--- src/rtl/fnorm_seq_if.sv ---
// Handshake bundle for fnorm_seq: the input word with its valid/ready pair,
// and the output word with its valid/ready pair.
interface fnorm_seq_if;
  logic        in_valid;
  logic        in_ready;
  logic        in_sign;
  logic [7:0]  in_exp;
  logic [23:0] in_mant;
  logic        out_valid;
  logic        out_ready;
  logic [31:0] out_word;

  modport master (
    output in_valid, in_sign, in_exp, in_mant, out_ready,
    input  in_ready, out_valid, out_word
  );

  modport slave (
    input  in_valid, in_sign, in_exp, in_mant, out_ready,
    output in_ready, out_valid, out_word
  );
endinterface

--- src/rtl/fnorm_seq.sv ---
// Sequential single-precision normalizer: shifts the mantissa left one bit per clock.
// Build option FNORM_FLUSH_EN: underflow termination emits signed zero instead of a denormal.
module fnorm_seq (
  input  logic          clk,
  input  logic          rst_n,
  fnorm_seq_if.slave    bus,
  output logic [1:0]    dbg_state
);

  // Handshake: a word moves on a rising edge only when valid and ready are both
  // high; in_ready is high only in IDLE, out_valid only in DONE.
  typedef enum logic [1:0] {
    IDLE  = 2'd0,
    SHIFT = 2'd1,
    DONE  = 2'd2
  } state_t;

  state_t      state, state_nxt;
  logic        s, s_nxt;
  logic [7:0]  e, e_nxt;
  logic [23:0] m, m_nxt;
  logic [31:0] word, word_nxt;
  logic [31:0] uflow_word;

`ifdef FNORM_FLUSH_EN
  assign uflow_word = {s, 31'b0};
`else
  assign uflow_word = {s, 8'h00, m[22:0]};
`endif

  always_ff @(posedge clk or negedge rst_n) begin
    if (!rst_n) begin
      state <= IDLE;
      s     <= 1'b0;
      e     <= 8'h00;
      m     <= 24'h000000;
      word  <= 32'h00000000;
    end else begin
      state <= state_nxt;
      s     <= s_nxt;
      e     <= e_nxt;
      m     <= m_nxt;
      word  <= word_nxt;
    end
  end

  always_comb begin
    state_nxt = state;
    s_nxt     = s;
    e_nxt     = e;
    m_nxt     = m;
    word_nxt  = word;
    case (state)
      IDLE: begin
        if (bus.in_valid) begin
          s_nxt     = bus.in_sign;
          e_nxt     = bus.in_exp;
          m_nxt     = bus.in_mant;
          state_nxt = SHIFT;
        end
      end
      SHIFT: begin
        // Priority order matters: a special exponent wins over a zero mantissa.
        if (e == 8'hFF) begin
          word_nxt  = {s, e, m[22:0]};
          state_nxt = DONE;
        end else if (m == 24'h000000) begin
          word_nxt  = {s, 31'b0};
          state_nxt = DONE;
        end else if (m[23]) begin
          word_nxt  = {s, e, m[22:0]};
          state_nxt = DONE;
        end else if (e <= 8'd1) begin
          word_nxt  = uflow_word;
          state_nxt = DONE;
        end else begin
          m_nxt = {m[22:0], 1'b0};
          e_nxt = e - 8'd1;
        end
      end
      DONE: begin
        if (bus.out_ready) state_nxt = IDLE;
      end
      default: state_nxt = IDLE;
    endcase
  end

  assign bus.in_ready  = (state == IDLE);
  assign bus.out_valid = (state == DONE);
  assign bus.out_word  = word;
  assign dbg_state     = state;

endmodule
--- src/flat_wrapper.sv ---
// flat-port wrapper written by rule: the top's interface ports become plain ports
module fnorm_seq_flat 
  (clk, rst_n, dbg_state, bus_in_valid, bus_in_sign, bus_in_exp, bus_in_mant, bus_out_ready, bus_in_ready, bus_out_valid, bus_out_word);
  fnorm_seq_if bus_i ();
  input  logic clk;
  input  logic rst_n;
  output logic [1:0] dbg_state;
  input wire logic [$bits(bus_i.in_valid)-1:0] bus_in_valid;
  input wire logic [$bits(bus_i.in_sign)-1:0] bus_in_sign;
  input wire logic [$bits(bus_i.in_exp)-1:0] bus_in_exp;
  input wire logic [$bits(bus_i.in_mant)-1:0] bus_in_mant;
  input wire logic [$bits(bus_i.out_ready)-1:0] bus_out_ready;
  output wire logic [$bits(bus_i.in_ready)-1:0] bus_in_ready;
  output wire logic [$bits(bus_i.out_valid)-1:0] bus_out_valid;
  output wire logic [$bits(bus_i.out_word)-1:0] bus_out_word;
  assign bus_i.in_valid = bus_in_valid;
  assign bus_i.in_sign = bus_in_sign;
  assign bus_i.in_exp = bus_in_exp;
  assign bus_i.in_mant = bus_in_mant;
  assign bus_i.out_ready = bus_out_ready;
  assign bus_in_ready = bus_i.in_ready;
  assign bus_out_valid = bus_i.out_valid;
  assign bus_out_word = bus_i.out_word;
  fnorm_seq u_core (.clk(clk), .rst_n(rst_n), .bus(bus_i), .dbg_state(dbg_state));
endmodule
--- config.mk ---
export PLATFORM = ihp-sg13g2
export DESIGN_NAME = fnorm_seq_flat
export DESIGN_NICKNAME = d
export VERILOG_FILES = /design/src/rtl/fnorm_seq_if.sv /design/src/rtl/fnorm_seq.sv /design/src/flat_wrapper.sv
export SDC_FILE = /design/constraint.sdc
export NUM_CORES = 1
export LEC_CHECK = 0
export ABC_AREA = 1
export BUFFER_PORTS_ARGS = -buffer_cell sg13g2_buf_4
export CELL_PAD_IN_SITES_DETAIL_PLACEMENT = 1
export CELL_PAD_IN_SITES_GLOBAL_PLACEMENT = 2
export CORE_AREA = 17 17 148 151
export DETAILED_ROUTE_END_ITERATION = 7
export DIE_AREA = 0 0 165 168
export PLACE_DENSITY_LB_ADDON = 0.1
export SETUP_SLACK_MARGIN = 0.5
export SKIP_LAST_GASP = 1
export SYNTH_ARGS = -nofsm -noshare
export SYNTH_HDL_FRONTEND = slang
export SYNTH_SLANG_ARGS = --single-unit
--- constraint.sdc ---
create_clock -name clk -period 3 [get_ports clk]
set_clock_uncertainty 0.05 [all_clocks]
set_input_delay 0.15 -clock clk [delete_from_list [all_inputs] [get_ports clk]]
set_output_delay 0.15 -clock clk [all_outputs]
set_load 0.005 [all_outputs]
-- After elaboration in Yosys (flattened, before gate mapping)
Index checks and enable logic that the tools add are counted.
- $add $sub $neg: 1
- multipliers: 0
- div/mod/pow operators: 0
- magnitude comparators: 1
- equality and inequality tests: 10
- shifts and indexed selects: 0
- multiplexer cells: 23
- bitwise logic cells: 0
- reduce and logical (&&, ||, !) cells: 9
- operator list (cell ; count):
    two-way mux 32 bit ; 4
    two-way mux 24 bit ; 5
    case mux 24 bit (2 select lines) ; 1
    two-way mux 8 bit ; 5
    zero test 24 bit ; 1
    case mux 8 bit (2 select lines) ; 1
    two-way mux 2 bit ; 6
    inequality test 2 bit, second input constant ; 6
    == test 8 bit, second input constant ; 1
    less-or-equal comparator 8 x 1 -> 1 bit, second input constant ; 1
    subtractor 8 x 1 -> 8 bit, second input constant ; 1
    case mux 2 bit (3 select lines) ; 1
    AND reduction 6 bit ; 1
    inequality test 5 x 1 -> 1 bit, second input constant ; 1
    AND reduction 2 bit ; 2
    AND reduction 4 bit ; 1
    nonzero test 4 bit ; 1
    AND reduction 3 bit ; 1
    == test 2 x 1 -> 1 bit, second input constant ; 1
    == test 2 bit, second input constant ; 1
    zero test 2 bit ; 1
    nonzero test 2 bit ; 1
- register bits after elaboration: 67
- latch bits: 0
- RAM bits: 0
- bits in read-only memories: 0
- input port bits: 37
- output and inout port bits: 36
- memories kept: 0

-- Longest topological paths before layout
Gate-level depths: netlist of run 1.
- depth in word-level cells: 6
- mapped depth: 11

-- Worst setup path before layout of run 1
OpenSTA, ideal clock, no wires.
- path kind: flip-flop to flip-flop
- start: reg u_core.e[2]
- end: reg u_core.m[8]
- setup time: 0.119 ns
- arrival: 0.952 ns
- required time: 2.831 ns
- path slack: 1.879 ns
- stages on the path, launching flop included: 12
- period minus slack after synthesis: 1.121 ns
- cells stage by stage: dfrbpq_1 > nand2_1 > nor2_2 > nand2_2 > nand2_2 > nor2b_2 > nand3_1 > buf_2 > nand2_2 > buf_8 > nand2_2 > nand2_2
- cells in the longest elaborated chain, start to end: 3
- elaborated cells between the ends (all ways): 5
- RTL lines (what ; line ; RTL):
    start: declaration ; fnorm_seq.sv:20 ; logic [7:0] e, e_nxt;
    start signal: assignment ; fnorm_seq.sv:41 ; e <= e_nxt;
    less-or-equal comparator 8 x 1 -> 1 bit or == test 8 bit (tied branches) ; fnorm_seq.sv:73, fnorm_seq.sv:64 ;
    inequality test 2 bit (no line) ; - ;
    AND reduction 6 bit (no line) * ; - ;
    end signal: assignment ; fnorm_seq.sv:42 ; m <= m_nxt;
    end: declaration ; fnorm_seq.sv:21 ; logic [23:0] m, m_nxt;
Every way passes the cells marked *; elsewhere a longest branch is shown, timed or not.
A chain may end at the register's enable or synchronous reset.

-- Final worst setup path of run 1
- start: reg u_core.e[5]
- end: reg u_core.m[11]
The elaborated chain is that of the path after synthesis.

==> results.sh, run 1 <==
export IMPL_fillerInstances=1194
export IMPL_final_period_utilization=0.5659
export IMPL_fanout_violations=1
export IMPL_netlist_cell_type_count=24
export IMPL_dpl_hpwl_um=10630
export IMPL_cts_buffer_depth=2
export IMPL_highest_signal_layer="Metal4"
export IMPL_synth_sequential_area_ratio=0.5164
export IMPL_antenna_found_initial=0
export IMPL_cp_max_fo=8
export IMPL_syn_nets=456
export IMPL_netlist_instances=419
export IMPL_dr_first_iter_drc_count=100
export IMPL_pwr_density_cell_nw_per_um2=483.1
export IMPL_insertion_delay_ns=0.34
export IMPL_grt_usage=0.06937
export IMPL_port_buffer_count=72
export IMPL_clkSinkCount=67
export IMPL_detail_route_wirelength_um=13470
export IMPL_area_of_combinational_cells_with_multiple_inputs_um2=2595
export IMPL_required_ns=3.17
export IMPL_tns_ns=0
export IMPL_drt_vias_per_instance=5.473
export IMPL_drt_pass1_iterations=4
export IMPL_num_vias=2983
export IMPL_routedWlPerCell_um=24.71
export IMPL_finalSetupViolations=0
export IMPL_ctsResizeCount=0
export IMPL_seqCellArea_um2=3282
export IMPL_synth_area_per_cell_um2=15.17
export IMPL_power_leakage_nw=550.5
export IMPL_drt_metal2_wl_um=6991
export IMPL_initial_core_utilization=0.3788
export IMPL_worst_r2r_setup_slack_ns=1.30
export IMPL_numCtsBuffers=17
export IMPL_setup_crit_end_kind="flop"
export IMPL_worstMarginPinSlew_ns=0.4447
export IMPL_cts_htree_levels=4
export IMPL_layout_core_utilization=0.4753
export IMPL_clkSlewWorstSetupHoldPaths_ns=0.03
export IMPL_final_hold_violation_count=0
export IMPL_drtAntennaViolNets=0
export IMPL_design_final_nets=571
export IMPL_timing_critical_path_from_type="flop"
export IMPL_grt_start_max_net_pins=17
export IMPL_total_count_of_max_transition_violations_in_the_final_report=0
export IMPL_clock_root_buffer="sg13g2_buf_4"
export IMPL_ctsHoldBuffers=4
export IMPL_max_slew_margin=0.8226
export IMPL_register_bit_total_from_synthesis=67
export IMPL_ir_drop_mv=6.757
export IMPL_core_region_area_um2=16780
export IMPL_min_path_type="input port to flop"
export IMPL_worstSetupPathType="flop to flop"
export IMPL_dieArea_um2=27720
export IMPL_rows=34
export IMPL_yosys_warnings=1
export IMPL_grt_pass1_wl_um=21660
export IMPL_drive_gt1_frac=0.2936
export IMPL_finalPower_mw=3.854
export IMPL_outcome="finished with violations"
export IMPL_rsz0062_at_grt="no"
export IMPL_cts_tree="done"
export IMPL_overflow=0
export IMPL_timing_critical_path_arrival_ns=1.86
export IMPL_period_needed_ns=1.698
export IMPL_floorplan_io_pins=73
export IMPL_place_congestion=0.4817
export IMPL_cts_post_setup_buffers_inserted=0
export IMPL_maxCapViolCount=0
export IMPL_metal4_length_um=4
export IMPL_remaining_drc_errors=0
export IMPL_area_growth_syn_to_layout_pct=25.49
export IMPL_syn_cell_area_um2=6356
export IMPL_failed_checks="fanout limit"
export IMPL_fmax_ghz=0.5890
export IMPL_die_span_in_x_um=165
export IMPL_antenna_diode_count=0
export IMPL_routed_metal3_length_um=6474
export IMPL_first_global_vias=3397
export IMPL_tapcell_inserted=0
export IMPL_floorplan_die_height_um=168
[critical path, stage by stage, from the launching register on]
cell             delay (ns)
sg13g2_dfrbpq_1        0.23
sg13g2_inv_1           0.06
sg13g2_nand2_1         0.06
sg13g2_nor2_2          0.04
sg13g2_nand2_2         0.04
sg13g2_nor2b_2         0.11
sg13g2_nand3_1         0.26
sg13g2_nand2_2         0.14
sg13g2_buf_1           0.23
sg13g2_buf_1           0.23
sg13g2_nand2_2         0.08
sg13g2_nand2_2         0.03
[state kept, by name, indices dropped and copies added (netlist names)]
name and count:
u_core.e 8, u_core.m 24, u_core.bus.out_word 32, u_core.dbg_state 2, u_core.s 1
[final timing paths]
path / start / endpoint / cells past startpoint
setup / recovery: u_core.e[5] / u_core.m[11] / 11
hold / removal: bus_in_valid / u_core.m[23] / 3
setup reg to reg: u_core.e[5] / u_core.m[11] / 11
hold reg to reg: u_core.s / u_core.s / 2
max in group asynchronous: rst_n / u_core.bus.out_word[29] / 5
min in group asynchronous: rst_n / u_core.bus.out_word[3] / 2
[cells by family (layout without fill, tap and decap cells)]
| kind of cell | Yosys count | in the layout | synth area share |
|---|---|---|---|
| and+or+nand+nor | 220 | 220 | 0.3023 |
| AOI/OAI and AO/OA | 70 | 70 | 0.1036 |
| DFF | 67 | 67 | 0.5164 |
| buffers and inverters | 61 | 187 | 0.07537 |
| xor gates and xnor gates | 1 | 1 | 0.002284 |
[cell usage in the layout (no fill, tap or decap), drive strengths merged, types with 2 or more instances in the layout]
cell,n
nand2,152
buf,132
dfrbpq,67
o21ai,56
inv,51
nand3,34
nor2,29
a21oi,6
a22oi,4
dlygate4sd3,4
a21o,3
nor2b,2
nor3,2
[power by group]
group	total, mW	internal [mW]	switching (mW)
Clock	0.688	0.415	0.273
Combinational	1.25	0.534	0.714
Sequential	1.92	1.74	0.175
Total	3.85	2.69	1.16
[stage by stage]
step	cells	hold WS, ns	cell area [um^2]	worst slack, ns
final	545	0.01540	7976	1.302
after CTS	545	0.007984	7976	1.270
after global routing	545	0.002969	7976	1.110
after global placement	511	0.2307	7448	1.348
after floorplan	419	0.1970	6356	1.879
after detailed placement	511	0.2352	7448	1.282
[area by class of cell]
type	instances	area share
clock buffer	17	0.04914
clock inverter	13	0.008872
inverter	38	0.02684
multi-input combinational	291	0.3253
sequential	67	0.4115
timing repair buffer	119	0.1783
[cells in the mapped netlist]
master	number	share of area
sg13g2_a21o_1	3	0.0060
sg13g2_buf_1	10	0.011
sg13g2_a21oi_1	6	0.0086
sg13g2_nand3_1	34	0.049
sg13g2_buf_4	3	0.0069
sg13g2_buf_2	6	0.0086
sg13g2_inv_2	1	0.0011
sg13g2_dfrbpq_1	67	0.52
sg13g2_a22oi_1	4	0.0068
sg13g2_o21ai_1	56	0.080
sg13g2_nand2b_1	1	0.0014
sg13g2_inv_4	1	0.0017
sg13g2_nand2_2	64	0.11
sg13g2_nand2_1	88	0.10
sg13g2_xnor2_1	1	0.0023
sg13g2_nor3_1	1	0.0014
sg13g2_nor2b_2	1	0.0020
sg13g2_a221oi_1	1	0.0023
sg13g2_nor3_2	1	0.0026
sg13g2_nor2b_1	1	0.0014
sg13g2_buf_8	4	0.015
sg13g2_nor2_2	3	0.0051
sg13g2_nor2_1	26	0.030
sg13g2_inv_1	36	0.031
[per-layer routing]
layer / vias to the layer above / GRT usage
Metal1: 1625 / -
Metal3: 4 / 0.1211
Metal5: - / 0
Metal4: 0 / 0
Metal2: 1354 / 0.1595
Note: power is estimated with default switching activity, not from simulation.
==> run 2, diff against run 1 <==
--- a/config.mk
+++ b/config.mk
@@ -5,13 +5,13 @@
 export SDC_FILE = /design/constraint.sdc
 export NUM_CORES = 1
 export LEC_CHECK = 0
-export ABC_AREA = 1
+export ABC_AREA = 0
 export BUFFER_PORTS_ARGS = -buffer_cell sg13g2_buf_4
 export CELL_PAD_IN_SITES_DETAIL_PLACEMENT = 1
 export CELL_PAD_IN_SITES_GLOBAL_PLACEMENT = 2
-export CORE_AREA = 17 17 148 151
+export CORE_AREA = 17 17 140 143
 export DETAILED_ROUTE_END_ITERATION = 7
-export DIE_AREA = 0 0 165 168
+export DIE_AREA = 0 0 157 160
 export PLACE_DENSITY_LB_ADDON = 0.1
 export SETUP_SLACK_MARGIN = 0.5
 export SKIP_LAST_GASP = 1
==> constraint.sdc (replaced) <==
create_clock -name clk -period 1.7 [get_ports clk]
set_clock_uncertainty 0.05 [all_clocks]
set_input_delay 0.085 -clock clk [delete_from_list [all_inputs] [get_ports clk]]
set_output_delay 0.085 -clock clk [all_outputs]
set_load 0.005 [all_outputs]
==> run 2 against run 1 <==
The run still ends with fanout limit unresolved. Combinational power rose by 120%. Global-route usage grew 0.49 points. Register-to-register slack got worse by 0.97 ns. Clock power up 74%. Critical path depth down 2. Critical path type unchanged. Critical endpoint is now u_core.m[3]. Largest cell class unchanged.
==> results.sh, run 2 <==
export IMPL_insertion_delay_ns=0.33
export IMPL_overflow=0
export IMPL_sw_frac_of_total=0.2618
export IMPL_clock_root_buffer="sg13g2_buf_4"
export IMPL_rsz0062_at_grt="yes"
export IMPL_most_repeated_cell_in_the_gate_level_netlist_after_synthesis="sg13g2_dfrbpq_1"
export IMPL_timing_critical_path_arrival_ns=1.51
export IMPL_worstMarginPinSlew_ns=0.3224
export IMPL_floorplan_die_height_um=160
export IMPL_cts_buffer_depth=2
export IMPL_pwr_density_cell_nw_per_um2=872.0
export IMPL_drt_pass1_iterations=4
export IMPL_antenna_diode_count=0
export IMPL_clkSlewWorstSetupHoldPaths_ns=0.03
export IMPL_netlist_cell_type_count=28
export IMPL_seqCellArea_um2=3308
export IMPL_max_slew_margin=0.8714
export IMPL_place_congestion=0.4880
export IMPL_cts_htree_levels=4
export IMPL_tapcell_inserted=0
export IMPL_rows=32
export IMPL_cts_tree="done"
export IMPL_routedWlPerCell_um=27.51
export IMPL_area_growth_syn_to_layout_pct=58.33
export IMPL_post_synth_top_area_cell="sg13g2_dfrbpq_1"
export IMPL_pwr_share_clk=0.159
export IMPL_netlist_top_cells_count="67 x sg13g2_dfrbpq_1, 46 x sg13g2_o21ai_1, 41 x sg13g2_nand2_1"
export IMPL_synth_area_per_cell_um2=19.46
export IMPL_fillerInstances=897
export IMPL_finalSetupViolations=0
export IMPL_design_final_nets=507
export IMPL_cp_max_fo=7
export IMPL_min_path_type="flop to flop"
export IMPL_final_period_utilization=0.8031
export IMPL_die_span_in_x_um=157
export IMPL_postLayoutSetupSlackWorst_ns=0.3347
export IMPL_comb_power_share=0.367
export IMPL_power_leakage_nw=425.0
export IMPL_register_bit_total_from_synthesis=67
export IMPL_timing_critical_path_from_type="flop"
export IMPL_power_report_internal_total_mw=5.591
export IMPL_final_common_cell="sg13g2_buf_4"
export IMPL_synth_area_leaders="sg13g2_dfrbpq_1 60%, sg13g2_mux2_1 8.3%, sg13g2_o21ai_1 7.6%"
export IMPL_antenna_found_initial=0
export IMPL_floorplan_io_pins=73
export IMPL_synth_top_cell_area_share=0.5983
export IMPL_pre_cts_slack_ns=0.1069
export IMPL_outcome="finished with violations"
export IMPL_numCtsBuffers=17
export IMPL_clkSinkCount=67
export IMPL_grt_pass1_wl_um=21120
export IMPL_postSynth_topFlopCell="sg13g2_dfrbpq_1"
export IMPL_netlist_instances=282
export IMPL_dpl_hpwl_um=9056
export IMPL_drive_gt1_frac=0.3555
export IMPL_required_ns=1.85
export IMPL_grt_usage=0.07424
export IMPL_period_needed_ns=1.365
export IMPL_synth_sequential_area_ratio=0.5983
export IMPL_fanout_violations=1
export IMPL_largest_reg_flops=32
export IMPL_total_count_of_max_transition_violations_in_the_final_report=0
export IMPL_net_sw_power_mw=1.983
export IMPL_final_cell_mix="73 x sg13g2_buf_4, 53 x sg13g2_dfrbpq_1, 51 x sg13g2_buf_1, 46 x sg13g2_o21ai_1, 36 x sg13g2_dlygate4sd3_1"
export IMPL_grt_start_max_net_pins=17
export IMPL_ir_drop_mv=10.94
export IMPL_maxCapViolCount=0
export IMPL_dr_first_iter_drc_count=159
export IMPL_worstSetupPathType="flop to flop"
export IMPL_port_buffer_count=72
export IMPL_initial_core_utilization=0.3706
export IMPL_detail_route_wirelength_um=13230
export IMPL_area_of_combinational_cells_with_multiple_inputs_um2=2143
export IMPL_num_vias=2724
export IMPL_drt_vias_per_instance=5.663
export IMPL_syn_cell_area_um2=5487
export IMPL_setup_crit_end_kind="flop"
export IMPL_final_cell_count_no_fill=481
export IMPL_fmax_ghz=0.7324
export IMPL_failed_checks="fanout limit"
export IMPL_syn_nets=319
export IMPL_yosys_warnings=1
export IMPL_core_region_area_um2=14810
export IMPL_tns_ns=0
export IMPL_power_frac_seq=0.475
export IMPL_remaining_drc_errors=0
export IMPL_dieArea_um2=25120
export IMPL_final_hold_violation_count=0
export IMPL_first_global_vias=3080
export IMPL_number_of_placed_instances_taps_included=379
export IMPL_drtAntennaViolNets=0
## run 2: cell count changes after synthesis, moves of 21 or more
| cell | change |
|---|---|
| sg13g2_mux2_1 | +25 |
| sg13g2_inv_1 | -25 |
| sg13g2_nand2_1 | -47 |
| sg13g2_a22oi_1 | +21 |
| sg13g2_nand3_1 | -32 |
| sg13g2_nand2_2 | -64 |
## run 2: area by class of cell
type,count,share of cell area
Clock buffer,17,0.04511
Clock inverter,13,0.008145
Inverter,12,0.008145
Multi-Input combinational cell,187,0.2467
Sequential cell,67,0.3807
Timing Repair Buffer,185,0.3112
## run 2: routing by layer
metal   up-vias  routed length (um)  GRT usage
Metal1     1448                   -          -
Metal2     1257                7217     0.1798
Metal3       19                5910     0.1223
Metal4        0                 106          0
Metal5        -                   0          0
## run 2: through the flow
step | cell area [um^2] | hold WS, ns | util | total power [mW]
3_5_place_dp | 6693 | 0.2168 | 0.4521 | 5.454
6_report | 8687 | 0.2517 | 0.5868 | 7.575
4_1_cts | 8510 | 0.2580 | 0.5748 | 7.475
2_1_floorplan | 5528 | 0.1320 | - | 4.577
3_3_place_gp | 6693 | 0.2130 | 0.4521 | 5.415
5_1_grt | 8687 | 0.2562 | 0.5868 | 8.010
## run 2: kinds of logic (layout without fill, tap and decap cells)
kind of cell | after synthesis | after routing | share of synthesized area
buf+inv | 28 | 227 | 0.04961
flops | 67 | 67 | 0.5983
compound gates | 85 | 85 | 0.1503
simple gates | 77 | 77 | 0.1191
mux | 25 | 25 | 0.08269
## run 2: worst max-delay path, stage by stage, from the launching register on
cell	delay, ns
sg13g2_dfrbpq_2	0.19
sg13g2_nor4_2	0.16
sg13g2_nand4_1	0.18
sg13g2_or2_1	0.16
sg13g2_a21oi_2	0.12
sg13g2_buf_2	0.12
sg13g2_buf_8	0.09
sg13g2_buf_16	0.07
sg13g2_nand2_2	0.05
sg13g2_o21ai_1	0.05
## run 2: power by group through the flow
stage          combinational [mW]  sequential [mW]  clock (mW)
2_1_floorplan                1.14             3.44           0
3_3_place_gp                 1.83             3.58           0
3_5_place_dp                 1.87             3.59           0
4_1_cts                      2.66             3.59        1.22
5_1_grt                      3.02             3.68        1.30
6_report                     2.78             3.60        1.20
## run 2: worst paths after layout
path                                         start                       to  slack, ns  cells after the start
max in group asynchronous                    rst_n      u_core.dbg_state[0]       0.81                      4
hold reg to reg            u_core.bus.out_word[29]  u_core.bus.out_word[29]       0.25                      2
setup / recovery                      u_core.m[22]              u_core.m[3]       0.33                      9
min in group asynchronous                    rst_n             u_core.m[16]       0.28                      2
hold / removal             u_core.bus.out_word[29]  u_core.bus.out_word[29]       0.25                      2
setup reg to reg                      u_core.m[22]              u_core.m[3]       0.33                      9
## run 2: what timing repair did
action	CTS	global route
hold buffers	36	0
gates cloned	0	0
resized for setup	80	13
setup buffers	23	13
endpoints found under the hold margin	37	0
setup endpoints to repair	64	66
pin swaps	16	8
==> run 3, diff against run 2 <==
--- a/config.mk
+++ b/config.mk
@@ -9,9 +9,9 @@
 export BUFFER_PORTS_ARGS = -buffer_cell sg13g2_buf_4
 export CELL_PAD_IN_SITES_DETAIL_PLACEMENT = 1
 export CELL_PAD_IN_SITES_GLOBAL_PLACEMENT = 2
-export CORE_AREA = 17 17 140 143
+export CORE_AREA = 17 17 147 150
 export DETAILED_ROUTE_END_ITERATION = 7
-export DIE_AREA = 0 0 157 160
+export DIE_AREA = 0 0 164 167
 export PLACE_DENSITY_LB_ADDON = 0.1
 export SETUP_SLACK_MARGIN = 0.5
 export SKIP_LAST_GASP = 1
==> constraint.sdc (replaced) <==
create_clock -name clk -period 1.2 [get_ports clk]
set_clock_uncertainty 0.05 [all_clocks]
set_input_delay 0.06 -clock clk [delete_from_list [all_inputs] [get_ports clk]]
set_output_delay 0.06 -clock clk [all_outputs]
set_load 0.005 [all_outputs]
==> run 3 against run 2 <==
The run ends with hold timing, fanout limit, setup timing unresolved. Fmax shrank 7.2%. Critical path depth unchanged. Worst setup slack got worse by 0.61 ns. Combinational power grew 90%. Core utilization fell by 0.66 points. Clock-buffer cell count rose by 2. Sequential power is 40% higher. First-iteration DRC count fell by 15%. Wire length up 8.8%. Sequential cell count did not move. Register-to-register slack worse by 0.61 ns. Power grew 59%.
==> results.sh, run 3 (same netlist as run 2, synthesis figures left out) <==
export IMPL_tns_ns=-13.33
export IMPL_failed_checks="hold timing, fanout limit, setup timing"
export IMPL_fanout_violations=1
export IMPL_insertion_delay_ns=0.34
export IMPL_area_growth_syn_to_layout_pct=76.12
export IMPL_cts_htree_levels=4
export IMPL_detail_route_wirelength_um=14400
export IMPL_number_of_buffer_and_inverter_instances_along_the_worst_setup_path=3
export IMPL_ctsHoldBuffers=35
export IMPL_maxCapViolCount=0
export IMPL_remaining_drc_errors=0
export IMPL_total_count_of_max_transition_violations_in_the_final_report=0
export IMPL_power_frac_seq=0.419
export IMPL_max_slew_margin=0.9000
export IMPL_postLayoutSetupSlackWorst_ns=-0.2717
export IMPL_first_global_vias=3336
export IMPL_final_common_cell="sg13g2_buf_1"
export IMPL_design_final_nets=569
export IMPL_timing_critical_path_from_type="flop"
export IMPL_min_delay_path_depth=4
export IMPL_floorplan_io_pins=73
export IMPL_core_region_area_um2=16660
export IMPL_grt_pass1_wl_um=22380
export IMPL_period_needed_ns=1.472
export IMPL_final_cell_mix="96 x sg13g2_buf_1, 70 x sg13g2_buf_8, 46 x sg13g2_o21ai_1, 46 x sg13g2_dfrbpq_2, 41 x sg13g2_buf_4"
export IMPL_port_buffer_count=72
export IMPL_sw_frac_of_total=0.2575
export IMPL_cell_class_contributing_the_biggest_share_of_worst_path_delay="simple AND/OR/NAND/NOR gates"
export IMPL_worstSetupPathType="flop to flop"
export IMPL_clock_root_buffer="sg13g2_buf_4"
export IMPL_outcome="finished with violations"
export IMPL_timing_critical_path_mode_cell="sg13g2_nor2_2"
export IMPL_cts_buffer_depth=2
export IMPL_clkSinkCount=67
export IMPL_die_span_in_x_um=164
export IMPL_pwr_share_clk=0.144
export IMPL_routedWlPerCell_um=26.42
export IMPL_required_ns=1.36
export IMPL_antenna_diode_count=0
export IMPL_cp_max_fo=8
export IMPL_final_cell_area_um2=9663
export IMPL_place_congestion=0.4960
export IMPL_overflow=0
export IMPL_timing_critical_path_cells="nor4_2 -> nand4_1 -> buf_1 -> o21ai_1 -> nor2_2 -> nor2_2 -> buf_8 -> buf_16 -> mux2_1"
export IMPL_finalSetupViolations=65
export IMPL_min_path_type="input port to flop"
export IMPL_net_sw_power_mw=3.103
export IMPL_min_delay_start="bus_in_valid"
export IMPL_regToRegEndpoint="u_core.bus.out_word[2]"
export IMPL_destination_of_the_worst_hold_path="u_core.e[7]"
export IMPL_placed_area_um2=7357
export IMPL_timing_hold_ws_ns=-0.03556
export IMPL_initial_core_utilization=0.3294
export IMPL_tapcell_inserted=0
export IMPL_rsz0062_at_grt="yes"
export IMPL_antenna_found_initial=0
export IMPL_ir_drop_mv=14.82
export IMPL_drtAntennaViolNets=0
export IMPL_r2r_start="u_core.m[9]"
export IMPL_numCtsBuffers=17
export IMPL_worstRegToRegCells=9
export IMPL_timing_critical_path_arrival_ns=1.63
export IMPL_final_period_utilization=1.226
export IMPL_crit_slowest_cell="sg13g2_dfrbpq_2"
export IMPL_power_leakage_nw=494.4
export IMPL_drt_pass1_iterations=4
export IMPL_pwr_density_cell_nw_per_um2=1247
export IMPL_clkSlewWorstSetupHoldPaths_ns=0.03
export IMPL_finalPower_mw=12.05
export IMPL_setup_crit_end_kind="flop"
export IMPL_dr_first_iter_drc_count=135
export IMPL_num_vias=2955
export IMPL_final_hold_violation_count=1
export IMPL_power_report_internal_total_mw=8.948
export IMPL_rows=34
export IMPL_comb_power_share=0.438
export IMPL_drt_vias_per_instance=5.422
export IMPL_floorplan_die_height_um=167
export IMPL_cts_tree="done"
export IMPL_dieArea_um2=27390
export IMPL_worst_r2r_setup_slack_ns=-0.27
export IMPL_fmax_ghz=0.6795
export IMPL_drive_gt1_frac=0.4147
export IMPL_dpl_hpwl_um=9891
export IMPL_grt_usage=0.07301
export IMPL_grt_start_max_net_pins=17
export IMPL_worst_path_largest_cell_delay_ns=0.19
export IMPL_largest_reg_flops=32
export IMPL_worstMarginPinSlew_ns=0.2508
[run 3: cell count changes in the layout (fill, tap and decap cells not counted), sizes merged]
cell         delta
buf            +65
dlygate4sd3     -2
dlygate4sd2     +1
[run 3: worst max path at each step]
stage	from	endpoint	slack (ns)	cells after the start
detailed placement	u_core.m[4]	u_core.m[16]	-0.33	9
global placement	u_core.m[4]	u_core.bus.out_word[20]	-0.19	8
global route	u_core.m[9]	u_core.bus.out_word[2]	-0.33	9
finish	u_core.m[9]	u_core.bus.out_word[2]	-0.27	9
CTS	u_core.m[9]	u_core.bus.out_word[13]	-0.19	9
floorplan	u_core.m[10]	u_core.bus.out_word[9]	-0.03	7
[run 3: final cells by class]
type	instances	area, um^2
inverters	12	70.76
clock inverters	13	70.76
flip-flops and latches	67	3366
repair buffers	247	3614
multi-input cells	187	2136
fillers	1021	6993
clock buffers	19	406.4
[run 3: worst min-delay path, stage by stage]
cell and delay, ns:
sg13g2_buf_4 0.06, sg13g2_nand2_2 0.04, sg13g2_buf_2 0.09, sg13g2_o21ai_1 0.06
[run 3: routing by layer]
layer   vias up  routed length, um  GRT usage
Metal5        -                  0          0
Metal3       23               6153     0.1146
Metal4        0                 97          0
Metal1     1574                  -          -
Metal2     1358               8150     0.1841
[run 3: power groups by stage]
stage	logic, mW	clock network, mW	registers [mW]
2_1_floorplan	1.87	0	4.92
3_3_place_gp	3.52	0	4.89
3_5_place_dp	3.57	0	4.90
4_1_cts	5.00	1.75	5.04
5_1_grt	5.72	1.87	5.13
6_report	5.27	1.73	5.05
[run 3: through the flow]
step | utilization | instances | worst slack [ns] | hold slack, ns
floorplan | - | 282 | -0.03096 | 0.1070
global placement | 0.4413 | 429 | -0.1897 | 0.1858
detailed placement | 0.4417 | 430 | -0.3265 | 0.1966
CTS | 0.5688 | 534 | -0.1924 | -0.04389
global route | 0.5802 | 545 | -0.3324 | -0.04057
finish | 0.5802 | 545 | -0.2717 | -0.03556
[run 3: repair_timing]
item | CTS | global route
gates resized for setup | 122 | 18
setup buffers | 37 | 11
setup endpoints to repair | 103 | 111
endpoints found under the hold margin | 38 | 1
pin swaps | 9 | 1
